--- src/rtl/mem_stage_pkg.sv ---
// Shared definitions for the memory-access stage: bus widths, FSM state
// encodings and the default abort timeout.
package mem_stage_pkg;

  localparam int DataBusWidth         = 32;
  localparam int AddrBusWidth         = 32;
  localparam int RegAddrBusWidth      = 5;
  localparam int TimeoutCyclesDefault = 16;

  typedef enum logic [1:0] {
    MemIdle = 2'd0,
    MemWait = 2'd1,
    MemDone = 2'd2
  } mem_state_e;

endpackage

--- src/rtl/mem_stage_timeout_counter.sv ---
// Counts consecutive WAIT cycles of an outstanding memory access and flags
// the cycle in which the access has waited TIMEOUT_CYCLES cycles.
// Only built when MEM_TIMEOUT_EN is defined.
`ifdef MEM_TIMEOUT_EN
module mem_timeout_counter #(
  parameter int TIMEOUT_CYCLES = 16
) (
  input  logic clk,
  input  logic rst,
  input  logic clear_i,
  input  logic en_i,
  output logic expired_o
);

  localparam int CntW = $clog2(TIMEOUT_CYCLES) + 1;

  logic [CntW-1:0] cnt_q;
  logic [CntW-1:0] cnt_d;

  // Next count: restart whenever the access is not waiting.
  always_comb begin
    cnt_d = cnt_q;
    if (clear_i) begin
      cnt_d = '0;
    end else if (en_i) begin
      cnt_d = cnt_q + 1'b1;
    end
  end

  // Count register with synchronous active-low reset.
  always_ff @(posedge clk) begin
    if (!rst) begin
      cnt_q <= '0;
    end else begin
      cnt_q <= cnt_d;
    end
  end

  // The current WAIT cycle is the last one allowed.
  assign expired_o = en_i && (cnt_q == CntW'(TIMEOUT_CYCLES - 1));

endmodule
`endif

--- src/rtl/mem_stage.sv ---
// Memory-access stage between EX/MEM and MEM/WB. Issues one registered
// req/ack transaction per load/store, stalls upstream while it is pending and
// hands load data or the ALU result to MEM/WB.
// Optional feature macro: MEM_TIMEOUT_EN (abort a WAIT after TIMEOUT_CYCLES).
module mem_stage
  import mem_stage_pkg::*;
#(
  parameter int TIMEOUT_CYCLES = TimeoutCyclesDefault
) (
  input  logic                       clk,
  input  logic                       rst,
  input  logic [DataBusWidth-1:0]    data_in,
  input  logic                       reg_write_en_in,
  input  logic [RegAddrBusWidth-1:0] reg_addr_in,
  input  logic                       mem_read_flag_in,
  input  logic                       mem_write_flag_in,
  input  logic [AddrBusWidth-1:0]    mem_addr_in,
  input  logic [DataBusWidth-1:0]    mem_write_data_in,
  input  logic                       hilo_write_en_in,
  input  logic [DataBusWidth-1:0]    hi_in,
  input  logic [DataBusWidth-1:0]    lo_in,
  input  logic                       stall_in,
  input  logic [DataBusWidth-1:0]    ram_rdata,
  input  logic                       ram_ack,
  output logic                       ram_req,
  output logic                       ram_we,
  output logic [AddrBusWidth-1:0]    ram_addr,
  output logic [DataBusWidth-1:0]    ram_wdata,
  output logic                       stall_req,
  output logic [DataBusWidth-1:0]    data_out,
  output logic                       reg_write_en_out,
  output logic [RegAddrBusWidth-1:0] reg_addr_out,
  output logic                       hilo_write_en_out,
  output logic [DataBusWidth-1:0]    hi_out,
  output logic [DataBusWidth-1:0]    lo_out,
  output logic                       mem_err_out
);

  mem_state_e                state_q, state_d;
  logic                      req_q, req_d;
  logic                      we_q, we_d;
  logic [AddrBusWidth-1:0]   addr_q, addr_d;
  logic [DataBusWidth-1:0]   wdata_q, wdata_d;
  logic [DataBusWidth-1:0]   load_buf_q, load_buf_d;
  logic                      is_load_q, is_load_d;
  logic                      access;
  logic                      timeout_exp;

  assign access = mem_read_flag_in | mem_write_flag_in;

`ifdef MEM_TIMEOUT_EN
  logic err_q;
  logic err_d;

  mem_timeout_counter #(
    .TIMEOUT_CYCLES(TIMEOUT_CYCLES)
  ) u_timeout (
    .clk      (clk),
    .rst      (rst),
    .clear_i  (state_q != MemWait),
    .en_i     (state_q == MemWait),
    .expired_o(timeout_exp)
  );

  // An ack arriving in the last allowed cycle still completes normally.
  assign err_d = (state_q == MemWait) && !ram_ack && timeout_exp;

  // Abort flag lives for exactly the first DONE cycle after a timeout.
  always_ff @(posedge clk) begin
    if (!rst) begin
      err_q <= 1'b0;
    end else begin
      err_q <= err_d;
    end
  end

  assign mem_err_out = err_q;
`else
  logic [31:0] unused_timeout;
  assign unused_timeout = 32'(TIMEOUT_CYCLES);
  assign timeout_exp    = 1'b0;
  assign mem_err_out    = 1'b0;
`endif

  // Next-state and request-register logic for the IDLE/WAIT/DONE handshake.
  always_comb begin
    state_d    = state_q;
    req_d      = req_q;
    we_d       = we_q;
    addr_d     = addr_q;
    wdata_d    = wdata_q;
    load_buf_d = load_buf_q;
    is_load_d  = is_load_q;
    unique case (state_q)
      MemIdle: begin
        if (access) begin
          req_d     = 1'b1;
          we_d      = mem_write_flag_in & ~mem_read_flag_in;
          addr_d    = mem_addr_in;
          wdata_d   = mem_write_data_in;
          is_load_d = mem_read_flag_in;
          state_d   = MemWait;
        end
      end
      MemWait: begin
        if (ram_ack) begin
          if (is_load_q) begin
            load_buf_d = ram_rdata;
          end
          req_d   = 1'b0;
          we_d    = 1'b0;
          state_d = MemDone;
        end else if (timeout_exp) begin
          req_d      = 1'b0;
          we_d       = 1'b0;
          load_buf_d = '0;
          state_d    = MemDone;
        end
      end
      MemDone: begin
        // Never re-issue from DONE; the held instruction is already complete.
        if (!stall_in) begin
          state_d = MemIdle;
        end
      end
      default: state_d = MemIdle;
    endcase
  end

  // State and memory-port registers, all cleared by synchronous reset.
  always_ff @(posedge clk) begin
    if (!rst) begin
      state_q    <= MemIdle;
      req_q      <= 1'b0;
      we_q       <= 1'b0;
      addr_q     <= '0;
      wdata_q    <= '0;
      load_buf_q <= '0;
      is_load_q  <= 1'b0;
    end else begin
      state_q    <= state_d;
      req_q      <= req_d;
      we_q       <= we_d;
      addr_q     <= addr_d;
      wdata_q    <= wdata_d;
      load_buf_q <= load_buf_d;
      is_load_q  <= is_load_d;
    end
  end

  assign ram_req   = req_q;
  assign ram_we    = we_q;
  assign ram_addr  = addr_q;
  assign ram_wdata = wdata_q;

  // Hold upstream from the issue cycle through the ack cycle; never in reset.
  assign stall_req = rst && (((state_q == MemIdle) && access) || (state_q == MemWait));

  assign data_out = ((state_q == MemDone) && is_load_q) ? load_buf_q : data_in;

  // Stalled or aborted cycles become bubbles in MEM/WB.
  assign reg_write_en_out  = reg_write_en_in  & ~stall_req & ~mem_err_out;
  assign hilo_write_en_out = hilo_write_en_in & ~stall_req & ~mem_err_out;

  assign reg_addr_out = reg_addr_in;
  assign hi_out       = hi_in;
  assign lo_out       = lo_in;

endmodule
--- config.mk ---
export PLATFORM = ihp-sg13g2
export DESIGN_NAME = mem_stage
export DESIGN_NICKNAME = d
export VERILOG_FILES = /design/src/rtl/mem_stage_pkg.sv /design/src/rtl/mem_stage_timeout_counter.sv /design/src/rtl/mem_stage.sv
export SDC_FILE = /design/constraint.sdc
export NUM_CORES = 1
export LEC_CHECK = 0
export BUFFER_PORTS_ARGS = -buffer_cell sg13g2_buf_1
export CAP_MARGIN = 20
export CORE_ASPECT_RATIO = 0.5
export CORE_MARGIN = 35
export CORE_UTILIZATION = 46
export DETAILED_ROUTE_END_ITERATION = 6
export PLACE_DENSITY = 0.9
export SYNTH_ARGS = -nofsm -noshare
export SYNTH_HDL_FRONTEND = slang
export SYNTH_SLANG_ARGS = --single-unit
--- constraint.sdc ---
create_clock -name clk -period 1.23 [get_ports clk]
set_input_delay 0.0615 -clock clk [delete_from_list [all_inputs] [get_ports clk]]
set_output_delay 0.0615 -clock clk [all_outputs]
set_load 0.01 [all_outputs]
--- ihp-sg13g2_excerpts/config.mk ---
# Excerpt of ihp-sg13g2/config.mk
# A value set with ?= is a default, which the design's own settings replace.
export DONT_USE_CELLS += \
sg13g2_lgcp_1 \
sg13g2_sighold \
sg13g2_slgcp_1 \
sg13g2_dfrbp_2
export IO_PLACER_V ?= Metal2
export IO_PLACER_H ?= Metal3
export CORE_MARGIN ?= 17.5
export PLACE_DENSITY ?= 0.65
export MIN_ROUTING_LAYER    ?= Metal2
export MAX_ROUTING_LAYER    ?= Metal5
--- ihp-sg13g2_excerpts/tech.lef ---
# Excerpt of ihp-sg13g2/lef/sg13g2_tech.lef
LAYER Metal2
  TYPE ROUTING ;
  DIRECTION VERTICAL ;
  PITCH 0.48 ;
  WIDTH 0.20 ;
END Metal2
LAYER Metal3
  TYPE ROUTING ;
  DIRECTION HORIZONTAL ;
  PITCH 0.42 ;
  WIDTH 0.20 ;
END Metal3
LAYER Metal4
  TYPE ROUTING ;
  DIRECTION VERTICAL ;
  PITCH 0.48 ;
  WIDTH 0.20 ;
END Metal4
LAYER Metal5
  TYPE ROUTING ;
  DIRECTION HORIZONTAL ;
  PITCH 0.42 ;
  WIDTH 0.20 ;
END Metal5
# Excerpt of ihp-sg13g2/lef/sg13g2_stdcell.lef
SITE CoreSite
  CLASS CORE ;
  SIZE 0.48 BY 3.78 ;
END CoreSite
--- ihp-sg13g2_excerpts/setRC.tcl ---
# Excerpt of ihp-sg13g2/setRC.tcl
# kohm/um and pF/um, for estimates until the routed wires are extracted.
set_layer_rc -layer Metal2 -resistance 2.53519E-03 -capacitance 1.69121E-04
set_layer_rc -layer Metal3 -resistance 1.54329E-03 -capacitance 1.82832E-04
set_layer_rc -layer Metal4 -resistance 6.31424E-04 -capacitance 1.66454E-04
set_layer_rc -layer Metal5 -resistance 6.84051E-04 -capacitance 8.57431E-05
set_wire_rc -signal -resistance 2.07259E-03 -capacitance 1.73072E-04
set_wire_rc -clock -resistance 2.48603E-03 -capacitance 1.44812E-04
--- ihp-sg13g2_excerpts/cells.lib ---
/* An excerpt, not the whole library; the values are those that the flow read. Cells: for some kinds
   of gate, the type with the most total area after synthesis of the first run. It also covers part
   of the worst setup path after synthesis of the first run. Delay tables are given for some arcs of
   that path. Where several tables fit an arc's edges, the slowest sets its delay; tables that set
   no delay on this path are left out. The other tables are samples, cut to their first index
   points. Everything else is left out. */
/* ihp-sg13g2/lib/sg13g2_stdcell_typ_1p20V_25C.lib */
library (sg13g2_stdcell_typ_1p20V_25C) {
  delay_model : table_lookup;
  capacitive_load_unit (1,pf);
  leakage_power_unit : "1pW";
  time_unit : "1ns";
  voltage_unit : "1V";
  input_threshold_pct_fall : 50;
  input_threshold_pct_rise : 50;
  nom_temperature : 25;
  nom_voltage : 1.2;
  output_threshold_pct_fall : 50;
  output_threshold_pct_rise : 50;
  slew_lower_threshold_pct_fall : 20;
  slew_lower_threshold_pct_rise : 20;
  slew_upper_threshold_pct_fall : 80;
  slew_upper_threshold_pct_rise : 80;
  operating_conditions (sg13g2_stdcell_typ_1p20V_25C) {
    process : 1;
    temperature : 25;
    voltage : 1.2;
  }
  power_lut_template (POWER_7x7ds1) {
    variable_1 : input_transition_time;
    variable_2 : total_output_net_capacitance;
  }
  lu_table_template (TIMING_DELAY_7x7ds1) {
    variable_1 : input_net_transition;
    variable_2 : total_output_net_capacitance;
  }
  power_lut_template (passive_POWER_7x1ds1) {
    variable_1 : input_transition_time;
  }
  cell (sg13g2_a21oi_1) {
    area : 9.072;
    cell_leakage_power : 114.477;
    pin (Y) {
      direction : "output";
      function : "!((A1*A2)+B1)";
      max_capacitance : 0.3;
    }
    pin (A1) {
      direction : "input";
      capacitance : 0.00301392;
      rise_capacitance : 0.00298592;
      fall_capacitance : 0.00304192;
    }
    pin (A2) {
      direction : "input";
      capacitance : 0.00304949;
      rise_capacitance : 0.00309582;
      fall_capacitance : 0.00300316;
    }
    pin (B1) {
      direction : "input";
      capacitance : 0.00287829;
      rise_capacitance : 0.0029488;
      fall_capacitance : 0.00280779;
    }
  }
  cell (sg13g2_and2_1) {
    area : 9.072;
    cell_leakage_power : 137.61;
    pin (X) {
      direction : "output";
      function : "(A*B)";
      max_capacitance : 0.3;
    }
    pin (A) {
      direction : "input";
      capacitance : 0.00254256;
      rise_capacitance : 0.00254437;
      fall_capacitance : 0.00254074;
    }
    pin (B) {
      direction : "input";
      capacitance : 0.00253612;
      rise_capacitance : 0.0025895;
      fall_capacitance : 0.00248274;
    }
  }
  cell (sg13g2_buf_1) {
    area : 7.2576;
    cell_leakage_power : 110.317;
    pin (X) {
      direction : "output";
      function : "A";
      max_capacitance : 0.3;
    }
    pin (A) {
      direction : "input";
      capacitance : 0.00226339;
      rise_capacitance : 0.00229273;
      fall_capacitance : 0.00223405;
    }
  }
  cell (sg13g2_dfrbpq_1) {
    area : 48.9888;
    cell_leakage_power : 510.516;
    pin (Q) {
      direction : "output";
      function : "IQ";
      max_capacitance : 0.3;
    }
    pin (CLK) {
      direction : "input";
      capacitance : 0.00276968;
      rise_capacitance : 0.00296935;
      fall_capacitance : 0.00253673;
      internal_power () {
        rise_power (passive_POWER_7x1ds1) {
          index_1 ("0.0186, 0.0966, 0.174");
          values ( \
            "0.0110468, 0.0106605, 0.0106869" \
          );
        }
      }
    }
    pin (D) {
      direction : "input";
      capacitance : 0.00141962;
      rise_capacitance : 0.00140953;
      fall_capacitance : 0.00142972;
    }
    pin (RESET_B) {
      direction : "input";
      capacitance : 0.00508666;
      rise_capacitance : 0.00509659;
      fall_capacitance : 0.00507838;
    }
    ff (IQ,IQN) {
      clear : "RESET_B'";
      clocked_on : "CLK";
      next_state : "D";
    }
  }
  cell (sg13g2_mux2_1) {
    area : 18.144;
    cell_leakage_power : 246.339;
    pin (X) {
      direction : "output";
      function : "(!S*A0)+(S*A1)";
      max_capacitance : 0.3;
      timing () {
        related_pin : "S";
        timing_sense : negative_unate;
        timing_type : combinational;
        when : "(A0 * !A1)";
        cell_fall (TIMING_DELAY_7x7ds1) {
          index_1 ("0.0186, 0.0966, 0.174, 0.3294, 0.6408, 1.263, 2.5074");
          index_2 ("0.001, 0.0234, 0.039, 0.0648, 0.108, 0.18, 0.3");
          values ( \
            "0.138607, 0.204684, 0.240811, 0.299048, 0.395457, 0.555442, 0.821987", \
            "0.171992, 0.237997, 0.274246, 0.332492, 0.428918, 0.58914, 0.855724", \
            "0.193266, 0.259153, 0.295551, 0.353757, 0.450214, 0.610351, 0.876965", \
            "0.223782, 0.289763, 0.326061, 0.384371, 0.480781, 0.640974, 0.90745", \
            "0.268417, 0.334422, 0.370815, 0.429111, 0.525507, 0.685743, 0.952196", \
            "0.330238, 0.396961, 0.433315, 0.491585, 0.588106, 0.748273, 1.01484", \
            "0.412935, 0.481315, 0.517845, 0.576458, 0.672935, 0.833431, 1.0999" \
          );
        }
      }
      internal_power () {
        related_pin : "S";
        rise_power (POWER_7x7ds1) {
          index_1 ("0.0186, 0.0966, 0.174");
          index_2 ("0.001, 0.0234, 0.039");
          values ( \
            "0.00907677, 0.00945737, 0.00948487", \
            "0.00898543, 0.00934673, 0.00940513", \
            "0.00895423, 0.00924473, 0.00930633" \
          );
        }
      }
    }
    pin (A0) {
      direction : "input";
      capacitance : 0.00278055;
      rise_capacitance : 0.00282301;
      fall_capacitance : 0.00273808;
    }
    pin (A1) {
      direction : "input";
      capacitance : 0.00288461;
      rise_capacitance : 0.0029269;
      fall_capacitance : 0.00284232;
    }
    pin (S) {
      direction : "input";
      capacitance : 0.00505031;
      rise_capacitance : 0.00509659;
      fall_capacitance : 0.00500403;
    }
  }
  cell (sg13g2_nand2_2) {
    area : 10.8864;
    pin (Y) {
      direction : "output";
      function : "!(A*B)";
      max_capacitance : 0.6;
      timing () {
        related_pin : "A";
        timing_sense : negative_unate;
        timing_type : combinational;
        cell_fall (TIMING_DELAY_7x7ds1) {
          index_1 ("0.0186, 0.0966, 0.174, 0.3294, 0.6408, 1.263, 2.5074");
          index_2 ("0.001, 0.0468, 0.078, 0.1296, 0.216, 0.36, 0.6");
          values ( \
            "0.027759, 0.128487, 0.194985, 0.3049, 0.488909, 0.795165, 1.30555", \
            "0.0486642, 0.169885, 0.237191, 0.347275, 0.531201, 0.837848, 1.34838", \
            "0.0604594, 0.205843, 0.277278, 0.388975, 0.572965, 0.879277, 1.39052", \
            "0.0763355, 0.262417, 0.345925, 0.467489, 0.655471, 0.962134, 1.4726", \
            "0.099341, 0.346731, 0.452737, 0.598365, 0.809961, 1.12933, 1.64114", \
            "0.131764, 0.467953, 0.607116, 0.796369, 1.05556, 1.42464, 1.97195", \
            "0.178595, 0.631576, 0.82412, 1.07624, 1.41814, 1.88283, 2.53313" \
          );
        }
      }
    }
    pin (A) {
      direction : "input";
      capacitance : 0.00559162;
      rise_capacitance : 0.00568422;
      fall_capacitance : 0.00549903;
    }
    pin (B) {
      direction : "input";
      capacitance : 0.00571313;
      rise_capacitance : 0.00595231;
      fall_capacitance : 0.00547395;
    }
  }
  cell (sg13g2_nor3_2) {
    area : 16.3296;
    pin (Y) {
      direction : "output";
      function : "!(A+B+C)";
      max_capacitance : 0.6;
      timing () {
        related_pin : "C";
        timing_sense : negative_unate;
        timing_type : combinational;
        cell_rise (TIMING_DELAY_7x7ds1) {
          index_1 ("0.0186, 0.0966, 0.174, 0.3294, 0.6408, 1.263, 2.5074");
          index_2 ("0.001, 0.0468, 0.078, 0.1296, 0.216, 0.36, 0.6");
          values ( \
            "0.0462979, 0.253526, 0.390759, 0.617562, 0.997037, 1.62928, 2.68308", \
            "0.0695274, 0.282839, 0.420789, 0.648393, 1.02916, 1.66096, 2.71514", \
            "0.0837911, 0.313448, 0.451341, 0.678827, 1.05892, 1.69223, 2.74592", \
            "0.103388, 0.372808, 0.514885, 0.74282, 1.1224, 1.75539, 2.80949", \
            "0.131708, 0.469908, 0.631673, 0.872589, 1.25616, 1.88833, 2.94145", \
            "0.171893, 0.606864, 0.806901, 1.08925, 1.50625, 2.1514, 3.20189", \
            "0.229713, 0.794729, 1.05377, 1.40776, 1.91268, 2.63493, 3.73142" \
          );
        }
      }
    }
    pin (A) {
      direction : "input";
      capacitance : 0.00575969;
      rise_capacitance : 0.00569391;
      fall_capacitance : 0.00582547;
    }
    pin (B) {
      direction : "input";
      capacitance : 0.0057518;
      rise_capacitance : 0.00575015;
      fall_capacitance : 0.00575344;
    }
    pin (C) {
      direction : "input";
      capacitance : 0.00557185;
      rise_capacitance : 0.00574315;
      fall_capacitance : 0.00540054;
    }
  }
}
---- Word-level counts from Yosys, hierarchy flattened ----
Index checks and enable logic that the tools add are counted.
storage, ports and cells
  bits in registers ....................... 101
  bits of input ports ..................... 205
  output and inout port bits .............. 171
  word-level logic and storage cells ...... 40
cells by class
  equality and inequality tests ........... 5
  multiplexer cells ....................... 12
  bitwise gates (word level) .............. 6
  reductions and logical operators ........ 10
operators with widths
  cell                                           number
  two-way mux 32 bit                             3
  AND reduction 3 bit                            3
  two-way mux 2 bit                              3
  inequality test 2 bit, second input constant   3
  case mux 2 bit (3 select lines)                1
  case mux 1 bit (2 select lines)                2
  bitwise AND 1 bit                              3
  logical AND 1 bit                              3
  two-way mux 1 bit                              3
  == test 2 x 1 -> 1 bit, second input constant  1
  == test 2 bit, second input constant           1
  zero test 2 bit                                1
  inverter 1 bit                                 2
  AND reduction 2 bit                            1
  nonzero test 2 bit                             1
  logical OR 1 bit                               1
  OR 1 bit                                       1

---- Logic depth before layout (Yosys ltp) ----
Gate-level depths: netlist of the first run.
  word-level depth ........................ 6
  depth in mapped cells ................... 6
  depth with buffers taken out ............ 3

---- Least setup slack after synthesis of the first run ----
No wires, ideal clock.
  path type ............................... reg2reg
  from .................................... reg state_q[0]
  to ...................................... reg load_buf_q[10]
  library setup time ...................... 122 ps
  arrival time ............................ 838 ps
  data required time ...................... 1108 ps
  path slack .............................. 271 ps
  cell stages (with the launch flop) ...... 5
  buffers on the path ..................... 1
  clock period less this slack ............ 959 ps
  cells stage by stage .................... dfrbpq_1 > nand2_2 > nor3_2 > buf_8 > mux2_1
on the way
  word-level cells in the longest chain between the ends .. 2
ends and longest elaborated chain
  element                        RTL line          RTL
  start: declaration             mem_stage.sv:39   mem_state_e state_q, state_d;
  start signal: assignment       mem_stage.sv:133  state_q <= MemIdle;
  start signal: assignment       mem_stage.sv:141  state_q <= state_d;
  == test 2 x 1 -> 1 bit         mem_stage.sv:94   unique case (state_q)
  AND reduction 3 bit (no line)  n/a
  end signal: assignment         mem_stage.sv:146  load_buf_q <= load_buf_d;
  end: declaration               mem_stage.sv:44   logic [DataBusWidth-1:0] load_buf_q, load_buf_d;
No other way between the ends.
A chain may end at the register's enable or synchronous reset.

---- Final worst setup path of the first run ----
  from .................................... reg state_q[1]
  to ...................................... out data_out[29]
on the way
  word-level cells in the longest chain between the ends .. 3
ends and longest elaborated chain
  element             RTL line          RTL
  == test 2 bit       mem_stage.sv:159  assign data_out = ((state_q == MemDone) && is_load_q) ? load_buf_q : data_in;
  logical AND 1 bit   mem_stage.sv:159
  two-way mux 32 bit  mem_stage.sv:159
  end: declaration    mem_stage.sv:30   output logic [DataBusWidth-1:0] data_out,
No other way between the ends.

---- Use of the excerpt's cells after synthesis of the first run ----
cells by type
  cell type         number  area of all instances (um2)
  dfrbpq_1          101     4947.9
  mux2_1            126     2286.1
  and2_1            193     1750.9
  buf_1             87      631.4
  a21oi_1           4       36.3
  nand2_2           2       21.8
  nor3_2            1       16.3
  other types (18)  44      733.0
  all cells         558     10423.7

---- Slew, load and delay along the worst setup path after synthesis of the first run ----
No wires, ideal clock.
launch
  path type ............................... reg2reg
  clock arrival at the launching flip-flop .. 0.0000 ns
arcs
  cell type  arc     edge in and out  input transition (ns)  fanout  load capacitance (pF)  arc delay (ns)
  dfrbpq_1   CLK->Q  rise->rise       0.0000                 6       0.0256                 0.2184
  nand2_2    A->Y    rise->fall       0.1117                 4       0.0133                 0.0847
  nor3_2     C->Y    fall->rise       0.0660                 5       0.0363                 0.2230
  buf_8      A->X    rise->rise       0.2598                 10      0.0510                 0.1590
  mux2_1     S->X    rise->fall       0.0483                 1       0.0014                 0.1526
end of the path
  arrival time ............................ 0.8377 ns
  data required time ...................... 1.1084 ns
  path slack .............................. 0.2706 ns

==> flow_metrics.py, run 1 <==
metrics = {
    "clock_tree": {
        "cts_tree": "done",
        "clk_path_buf_depth": 2,
        "cts_buffers": 17,
        "path_clk_slew_ns": 0.03,
        "cts_sinks": 101,
        "insertion_delay_ns": 0.29,
        "root_buffer": "buf_8",
        "h-tree-depth": 4,
    },
    "setup_path": {
        "crit_family": "buffers and inverters",
        "start_kind": "flop",
        "slowest_stage": "dfrbpq_2",
        "arrival_ns": 1.13,
        "worstSetupEndpointType": "output port",
        "r2r-start": "state_q[0]",
        "r2r_slack_ns": 0.09,
        "r2r_cells": 6,
        "cp.buffers_inverters": 3,
        "cp_slowest_stage_delay_ns": 0.20,
        "critPathKind": "flop to output port",
        "crit_required_ns": 1.17,
        "cp_max_fo": 7,
        "timing.rr.end": "ram_wdata[14]",
        "worstPathCellList": "nor2b_2 > nand2_2 > buf_8 > buf_8 > mux2_1 > buf_2",
        "cp_common_cell": "buf_8",
    },
    "synthesis": {
        "synth_common_cells": "and2_1 (193), mux2_1 (126), dfrbpq_1 (101)",
        "syn-cell-area_mm2": 0.01042,
        "synth_area_leader_cell": "dfrbpq_1",
        "synth_top_area_share_pct": 47.47,
        "synth_most_common_cell": "and2_1",
        "synth_area_leaders": "dfrbpq_1 (47%), mux2_1 (22%), and2_1 (17%)",
        "synth_cells": 558,
        "ys_seq_elements": 101,
        "seq_area_frac_synth_pct": 47.47,
        "avgSynthCellArea_um2": 18.68,
        "synthFlopType": "dfrbpq_1",
        "netlist-cell-type-count": 25,
        "ys_warn_count": 1,
    },
    "grt": {
        "grt_use_total_pct": 7.077,
        "grt-ovfl-total": 0,
        "grt_max_degree": 17,
        "grt_pass1_vias": 4732,
        "antenna_found_initial": 0,
        "grt_pass1_wl_um": 39290,
    },
    "floorplan": {
        "nWellTaps": 0,
        "die_h_um": 176.4,
        "chipWidth_um": 282.9,
        "ioPinCount": 376,
        "rows": 27,
        "dieArea_mm2": 0.04991,
        "placeableCoreArea_mm2": 0.02170,
        "start_util_pct": 48.03,
    },
    "sta": {
        "fin_crit_ns": 1.196,
        "layout_setup_ws_ns": 0.03443,
        "slew_violations": 0,
        "max_freq_ghz": 0.8364,
        "setup_viol": 0,
        "max-slew-margin-rel_pct": 87.95,
        "rsz0062_at_grt": "yes",
        "timing.final.hold_violations": 0,
        "timing.final.crit_share_pct": 97.20,
        "finalClockSkew_ns": 0.005178,
        "worst_pin_slew_ns": 0.3021,
        "drv_fanout": 1,
        "finalSetupTns_ns": 0,
    },
    "worst_hold_path": {
        "hold_path_depth": 3,
        "holdCritStartpoint": "ram_rdata[6]",
        "hold_class": "input pin to flop",
        "holdPathEnd": "load_buf_q[6]",
    },
    "finish": {
        "area_growth_pct": 28.13,
        "fill_cells": 1096,
        "nets": 1082,
        "seq_area_mm2": 0.004952,
        "drive_gt1_share_pct": 9.368,
        "final_cell_area_mm2": 0.01336,
        "n_antenna_cell": 0,
        "multi_input_area_mm2": 0.004329,
    },
    "routing": {
        "via_count": 4588,
        "vias_per_cell": 5.178,
        "wire_per_inst_um": 31.69,
        "drc_errors": 0,
        "ant_nets": 0,
        "drtIter0Drc": 223,
        "dr.pass1.iters": 4,
        "finalWirelength_um": 28080,
    },
    "pwr": {
        "p_per_area_mw_per_mm2": 655.0,
        "ir_worst_vdd_mv": 15.87,
        "total_power_mw": 8.748,
        "leakage_nw": 613.1,
    },
    "run_status": {
        "status": "complete, but fails checks",
        "violations": "max-fanout violations",
    },
    "placement": {
        "dp_hpwl_um": 23990,
        "io_buffers": 236,
        "preCtsSetupSlack_ns": -0.04435,
        "placed_area_mm2": 0.01228,
        "gp_congestion": 0.5154,
    },
    "job": {
        "max_cap_viol_count": 0,
    },
}
-- routing by layer --
| layer | up-vias | GRT usage, % | wire (µm) |
|---|---|---|---|
| Metal1 | 2362 | - | - |
| Metal2 | 2079 | 22.15 | 18450 |
| Metal3 | 147 | 7.376 | 7990 |
| Metal4 | 0 | 0.4946 | 1634 |
| Metal5 | - | 0 | 0 |
-- how the worst max path moves through the flow --
stage	startpoint	endpoint	slack [ns]	cells after the start
after floorplan	state_q[0]	load_buf_q[10]	0.27	4
after CTS	state_q[1]	data_out[29]	0.002	6
final	state_q[1]	data_out[29]	0.03	6
after global placement	state_q[1]	ram_addr[2]	0.12	5
after detailed placement	state_q[1]	ram_wdata[14]	-0.04	6
after global routing	state_q[1]	data_out[25]	-0.06	6
-- metrics by stage --
step | cells | hold slack [ns] | util (%)
after floorplan | 658 | 0.1677 | -
after global placement | 846 | 0.1230 | 56.56
after detailed placement | 847 | 0.1230 | 56.59
after CTS | 880 | 0.002598 | 60.73
after global routing | 886 | 0.0008643 | 61.54
final | 886 | 0.01870 | 61.54
-- registers in the layout, summed over array words and instances (netlist names) --
signal,flops
ram_wdata,32
ram_addr,32
ram_req,1
is_load_q,1
ram_we,1
load_buf_q,32
state_q,2
-- layout by cell type, fill, tap and decap left out, drive strengths merged --
| master | Yosys | layout |
|---|---|---|
| or2 | 1 | 1 |
| o21ai | 3 | 3 |
| nor2 | 2 | 2 |
| mux2 | 128 | 128 |
| nand2 | 4 | 4 |
| nor2b | 5 | 5 |
| dlygate4sd3 | 0 | 4 |
| a21oi | 4 | 4 |
| tiehi | 1 | 101 |
| buf | 106 | 319 |
| dfrbpq | 101 | 101 |
| and2 | 193 | 193 |
| inv | 2 | 13 |
| nand3 | 1 | 1 |
| tielo | 1 | 1 |
| nor3 | 4 | 4 |
| nand2b | 2 | 2 |
-- cell type report --
| cell class | instances | share of cell area, % |
|---|---|---|
| tie | 102 | 5.543 |
| sequential | 101 | 37.07 |
| inverter | 2 | 0.08151 |
| clock buffer | 17 | 5.611 |
| timing repair buffer | 306 | 18.83 |
| clock inverter | 11 | 0.4483 |
| multi-input combinational | 347 | 32.41 |
-- logic make-up (layout without fill, tap and decap cells) --
| logic type | after synthesis | in the layout | share of synthesized area (%) |
|---|---|---|---|
| simple gates | 212 | 212 | 18.61 |
| mux | 128 | 128 | 22.32 |
| buf+inv | 108 | 336 | 10.86 |
| flops | 101 | 101 | 47.47 |
| compound gates | 7 | 7 | 0.6092 |
| other cells | 2 | 102 | 0.1393 |
-- worst register-to-register path, delay by kind of cell, from the launching register on --
kind                   cells  stage delay, ns
and+or+nand+nor            2            0.26
buffers and inverters      3            0.36
DFF                        1            0.21
muxes                      1            0.19
-- where the power goes --
group,internal (mW),switching [mW],total [mW]
Combinational,0.532,0.468,0.999
Clock,1.97,0.989,2.96
Sequential,4.72,0.0701,4.79
-- what timing repair did --
item,4_1_cts,5_1_grt
gates resized for setup,13,29
setup buffers,3,4
endpoints found under the setup margin,40,26
hold buffers,2,2
hold endpoints to repair,2,2
pin swaps,0,0
Power figures use the tool's default switching activity.
==> run 2, diff against run 1 <==
CORE_UTILIZATION = 30   (was 46)
PLACE_DENSITY = 0.65   (was 0.9)
==> run 2 against run 1 <==
  * The flow still finishes with violations (max-fanout violations)
  * Sequential power barely moved
  * Global-route usage decreased by 1.9 points
  * Flip-flop and latch count stayed put
  * Fmax increased by 2.5%
  * Register-to-register slack hardly changed
  * Clock skew barely moved
  * Worst hold slack improved by 0.0012 ns
  * Core utilization down 22 points
  * Combinational power about the same
  * Critical path type unchanged
  * Largest cell class unchanged
==> flow_metrics.py, run 2 (synthesis gave the netlist of run 1 again) <==
metrics = {
    "grt": {
        "grt_pass1_vias": 4676,
        "grt_use_total_pct": 5.137,
        "grt_max_degree": 17,
        "metal2_usage_pct": 15.47,
        "grt-ovfl-total": 0,
        "antenna_found_initial": 0,
        "metal3_usage_pct": 5.799,
        "busiest_layer": "Metal2",
        "use_metal4_pct": 0.2827,
        "grt_pass1_wl_um": 38510,
    },
    "setup_path": {
        "crit_family": "buffers and inverters",
        "critPathKind": "flop to output port",
        "start_kind": "flop",
        "crit_required_ns": 1.17,
        "cp_slowest_stage_delay_ns": 0.23,
        "worstPathCellList": "nor2b_2 > nand2_2 > buf_8 > buf_8 > mux2_1 > buf_2",
        "cp_common_cell": "buf_8",
        "arrival_ns": 1.11,
        "worstSetupEndpointType": "output port",
        "cp.buffers_inverters": 3,
        "cp_max_fo": 8,
        "slowest_stage": "dfrbpq_1",
    },
    "routing": {
        "drc_errors": 0,
        "finalWirelength_um": 27030,
        "via_count": 4374,
        "ant_nets": 0,
        "dr.pass1.iters": 4,
        "wire_per_inst_um": 30.23,
        "drtIter0Drc": 245,
        "vias_per_cell": 4.893,
    },
    "finish": {
        "nets": 1090,
        "final_common_cell": "buf_1",
        "fill_cells": 2140,
        "fin_util_pct": 39.72,
        "drive_gt1_share_pct": 9.284,
        "n_antenna_cell": 0,
        "area_growth_pct": 29.05,
        "layout_common_cells": "buf_1 (248), and2_1 (193), mux2_1 (126)",
    },
    "run_status": {
        "status": "complete, but fails checks",
        "violations": "max-fanout violations",
    },
    "sta": {
        "max-slew-margin-rel_pct": 91.30,
        "worst_pin_slew_ns": 0.2182,
        "fin_crit_ns": 1.167,
        "timing.final.crit_share_pct": 94.87,
        "setup_viol": 0,
        "whs_ns": 0.01991,
        "drv_fanout": 1,
        "timing.final.hold_violations": 0,
        "max_freq_ghz": 0.8570,
        "finalClockSkew_ns": 0.004802,
        "slew_violations": 0,
    },
    "floorplan": {
        "nWellTaps": 0,
        "die_h_um": 201.8,
        "rows": 34,
        "chipWidth_um": 333.6,
        "start_util_pct": 30.78,
        "placeableCoreArea_mm2": 0.03387,
        "ioPinCount": 376,
        "dieArea_mm2": 0.06732,
    },
    "clock_tree": {
        "cts_tree": "done",
        "cts_sinks": 101,
        "insertion_delay_ns": 0.29,
        "root_buffer": "buf_8",
        "h-tree-depth": 4,
        "cts_buffers": 17,
        "clk_path_buf_depth": 2,
        "path_clk_slew_ns": 0.03,
    },
    "pwr": {
        "p_int_mw": 7.231,
        "p_per_area_mw_per_mm2": 651.5,
        "leakage_nw": 1350,
        "total_power_mw": 8.764,
        "sequentialPowerShare_pct": 54.6,
        "combPwrFrac_pct": 11.4,
        "swShare_pct": 17.48,
        "power.switching_mw": 1.532,
        "clkPwrFrac_pct": 34.0,
        "ir_worst_vdd_mv": 14.04,
    },
    "job": {
        "max_cap_viol_count": 0,
    },
    "placement": {
        "io_buffers": 236,
        "dp_hpwl_um": 23050,
        "gp_congestion": 0.5483,
    },
    "worst_hold_path": {
        "hold_class": "input pin to flop",
    },
}
[run 2: cell types whose count changed in the layout (fill, tap and decap cells not counted)]
cell / change
buf_1: +1
buf_16: -1
buf_4: +1
buf_8: +1
dfrbpq_1: +1
dfrbpq_2: -1
dlygate4sd3_1: +6
[run 2: metal layers]
layer | up-vias | wire length (µm)
Metal1 | 2376 | -
Metal2 | 1928 | 18120
Metal3 | 68 | 8121
Metal4 | 2 | 772
Metal5 | - | 7
[run 2: power by group through the flow]
| stage | clock [mW] | combinational, mW | sequential (mW) |
|---|---|---|---|
| 5_1_grt | 3.20 | 1.10 | 4.80 |
| 6_report | 2.98 | 1.00 | 4.78 |
| 4_1_cts | 3.07 | 1.00 | 4.79 |
| 3_5_place_dp | 0 | 0.974 | 4.83 |
| 2_1_floorplan | 0 | 0.720 | 4.85 |
| 3_3_place_gp | 0 | 0.956 | 4.82 |
[run 2: area by class of cell]
type | instances | area [µm²] | area share [%]
clock buffers | 17 | 749.3 | 5.571
clock inverters | 11 | 59.88 | 0.4451
inverters | 2 | 10.89 | 0.08093
multi-input cells | 347 | 4329 | 32.18
flip-flops and latches | 101 | 4950 | 36.80
tie cells | 102 | 740.3 | 5.503
repair buffers | 314 | 2613 | 19.42
[run 2: worst reg2reg max path, stage delays in order (launching register included)]
cell and delay, ns:
dfrbpq_2 0.19, buf_1 0.07, nor2_2 0.09, nor2b_2 0.15
buf_8 0.10, buf_1 0.20, mux2_1 0.21
[run 2: worst paths after layout]
kind / from / endpoint / slack, ns / cells past startpoint
max: state_q[0] / data_out[24] / 0.06 / 6
min: mem_addr_in[31] / ram_addr[31] / 0.02 / 3
max reg2reg: state_q[1] / ram_addr[22] / 0.09 / 6
min reg2reg: ram_req / ram_req / 0.31 / 2
[run 2: per-stage QoR]
step	instance area (µm²)	setup TNS (ns)	setup WS, ns	std cells
6_report	13450	0	0.06309	894
5_1_grt	13450	-0.007108	-0.007108	894
2_1_floorplan	11150	0	0.2706	658
3_3_place_gp	12300	0	0.1282	849
3_5_place_dp	12310	0	0.1041	851
4_1_cts	13330	0	0.02133	890
[run 2: repair_timing]
| item | 4_1_cts | 5_1_grt |
|---|---|---|
| hold endpoints to repair | 9 | 1 |
| pin swaps | 1 | 0 |
| setup endpoints to repair | 30 | 30 |
| setup buffers | 2 | 3 |
| gates resized for setup | 9 | 31 |
| hold buffers | 9 | 1 |
==> run 3, diff against run 2 <==
CELL_PAD_IN_SITES_DETAIL_PLACEMENT = 1   (was default)
CELL_PAD_IN_SITES_GLOBAL_PLACEMENT = 1   (was default)
PLACE_DENSITY = 0.8   (was 0.65)
==> run 3 against run 2 <==
  * The flow still finishes with violations (max-fanout violations)
  * Combinational power about the same
  * Setup slack improved by 0.011 ns
  * Die area unchanged
  * Sequential power about the same
  * Clock skew decreased by 0.00089 ns
  * Critical path depth unchanged
  * Routed wire length increased by 5.3%
  * Highest routed layer is now Metal4
==> flow_metrics.py, run 3 (synthesis gave the netlist of run 1 again) <==
metrics = {
    "routing": {
        "drc_errors": 0,
        "drtIter0Drc": 230,
        "wire_per_inst_um": 31.85,
        "vias_per_cell": 5.008,
        "dr.pass1.iters": 4,
        "via_count": 4472,
        "finalWirelength_um": 28450,
        "ant_nets": 0,
    },
    "floorplan": {
        "rows": 34,
        "start_util_pct": 30.78,
        "die_h_um": 201.8,
        "chipWidth_um": 333.6,
        "dieArea_mm2": 0.06732,
        "placeableCoreArea_mm2": 0.03387,
        "nWellTaps": 0,
        "ioPinCount": 376,
    },
    "setup_path": {
        "cp_slowest_stage_delay_ns": 0.18,
        "timing.rr.end": "ram_wdata[0]",
        "worstSetupEndpointType": "output port",
        "r2r_cells": 6,
        "cp_max_fo": 6,
        "crit_required_ns": 1.17,
        "arrival_ns": 1.09,
        "cp_common_cell": "buf_4",
        "worstPathCellList": "nor2b_2 > nand2_2 > buf_4 > buf_4 > mux2_1 > buf_1",
        "slowest_stage": "dfrbpq_2",
        "critPathKind": "flop to output port",
        "r2r_slack_ns": 0.08,
        "r2r-start": "state_q[1]",
        "start_kind": "flop",
    },
    "run_status": {
        "violations": "max-fanout violations",
        "status": "complete, but fails checks",
    },
    "sta": {
        "timing.final.hold_violations": 0,
        "fin_crit_ns": 1.156,
        "setup_viol": 0,
        "rsz0062_at_grt": "yes",
        "timing.final.crit_share_pct": 93.99,
        "max_freq_ghz": 0.8650,
        "drv_fanout": 1,
        "finalClockSkew_ns": 0.003908,
        "max-slew-margin-rel_pct": 88.46,
        "slew_violations": 0,
        "worst_pin_slew_ns": 0.2895,
        "finalSetupTns_ns": 0,
    },
    "placement": {
        "gp_congestion": 0.5260,
        "io_buffers": 236,
        "dp_hpwl_um": 24510,
    },
    "clock_tree": {
        "root_buffer": "buf_8",
        "clk_path_buf_depth": 2,
        "cts_tree": "done",
        "cts_sinks": 101,
        "insertion_delay_ns": 0.30,
        "h-tree-depth": 4,
        "cts_buffers": 17,
        "path_clk_slew_ns": 0.03,
    },
    "worst_hold_path": {
        "holdPathEnd": "ram_wdata[23]",
        "hold_class": "input pin to flop",
        "holdCritStartpoint": "mem_write_data_in[23]",
        "hold_path_depth": 3,
    },
    "pwr": {
        "leakage_nw": 1273,
        "p_per_area_mw_per_mm2": 651.0,
        "ir_worst_vdd_mv": 21.44,
    },
    "job": {
        "max_cap_viol_count": 0,
    },
    "grt": {
        "grt_pass1_vias": 4950,
        "antenna_found_initial": 0,
        "grt_use_total_pct": 5.459,
        "grt-ovfl-total": 0,
        "grt_max_degree": 17,
        "grt_pass1_wl_um": 41060,
    },
    "finish": {
        "final_common_cell": "buf_1",
        "area_growth_pct": 29.56,
        "nets": 1089,
        "fin_util_pct": 39.87,
        "layout_common_cells": "buf_1 (255), and2_1 (193), mux2_1 (126)",
        "n_antenna_cell": 0,
        "drive_gt1_share_pct": 8.399,
    },
}
-- run 3: repair_timing --
item	4_1_cts	5_1_grt
endpoints found under the setup margin	32	34
gates resized for setup	10	15
setup buffers	5	1
endpoints found under the hold margin	10	1
hold buffers	10	1
-- run 3: worst max path at each step --
stage,startpoint,slack [ns],end,cells after the start
after floorplan,state_q[0],0.27,load_buf_q[10],4
after global placement,state_q[1],0.13,data_out[18],5
after detailed placement,state_q[1],0.08,data_out[18],5
after CTS,state_q[0],0.002,data_out[18],6
after global routing,state_q[1],-0.002,data_out[28],6
final,state_q[1],0.07,data_out[12],6
-- run 3: critical path: cells and delay by family, from the launching register on --
family,cells,cell delay [ns]
buffers and inverters,3,0.30
DFF,1,0.18
muxes,1,0.14
and+or+nand+nor,2,0.18
-- run 3: final cells by class --
type	count	area (µm²)
Clock buffer	17	749.3
Tie cell	102	740.3
Fill cell	2387	20360
Clock inverter	11	59.88
Sequential cell	101	4952
Timing Repair Buffer	313	2664
Multi-Input combinational cell	347	4329
Inverter	2	10.89
-- run 3: routing by layer --
metal	vias to the layer above	track usage, %	routed length, µm
Metal5	-	0	0
Metal4	0	0.2090	402
Metal3	65	5.705	7904
Metal2	2031	17.10	20140
Metal1	2376	-	-
-- run 3: per-stage QoR --
| stage | cell area, µm² | setup WS, ns | std cells | total power, mW | hold slack [ns] |
|---|---|---|---|---|---|
| 3_3_place_gp | 12350 | 0.1300 | 848 | 5.793 | 0.1230 |
| 5_1_grt | 13500 | -0.002393 | 893 | 9.127 | 0.0001786 |
| 4_1_cts | 13420 | 0.002047 | 891 | 8.896 | 0.0002456 |
| 6_report | 13500 | 0.07389 | 893 | 8.791 | 0.01947 |
| 3_5_place_dp | 12350 | 0.07791 | 848 | 5.821 | 0.1230 |
| 2_1_floorplan | 11150 | 0.2706 | 658 | 5.568 | 0.1677 |
-- run 3: where the power goes --
part	internal (mW)	switching, mW
combinational	0.556	0.472
clock	1.97	1.00
sequential	4.72	0.0679
total	7.25	1.54
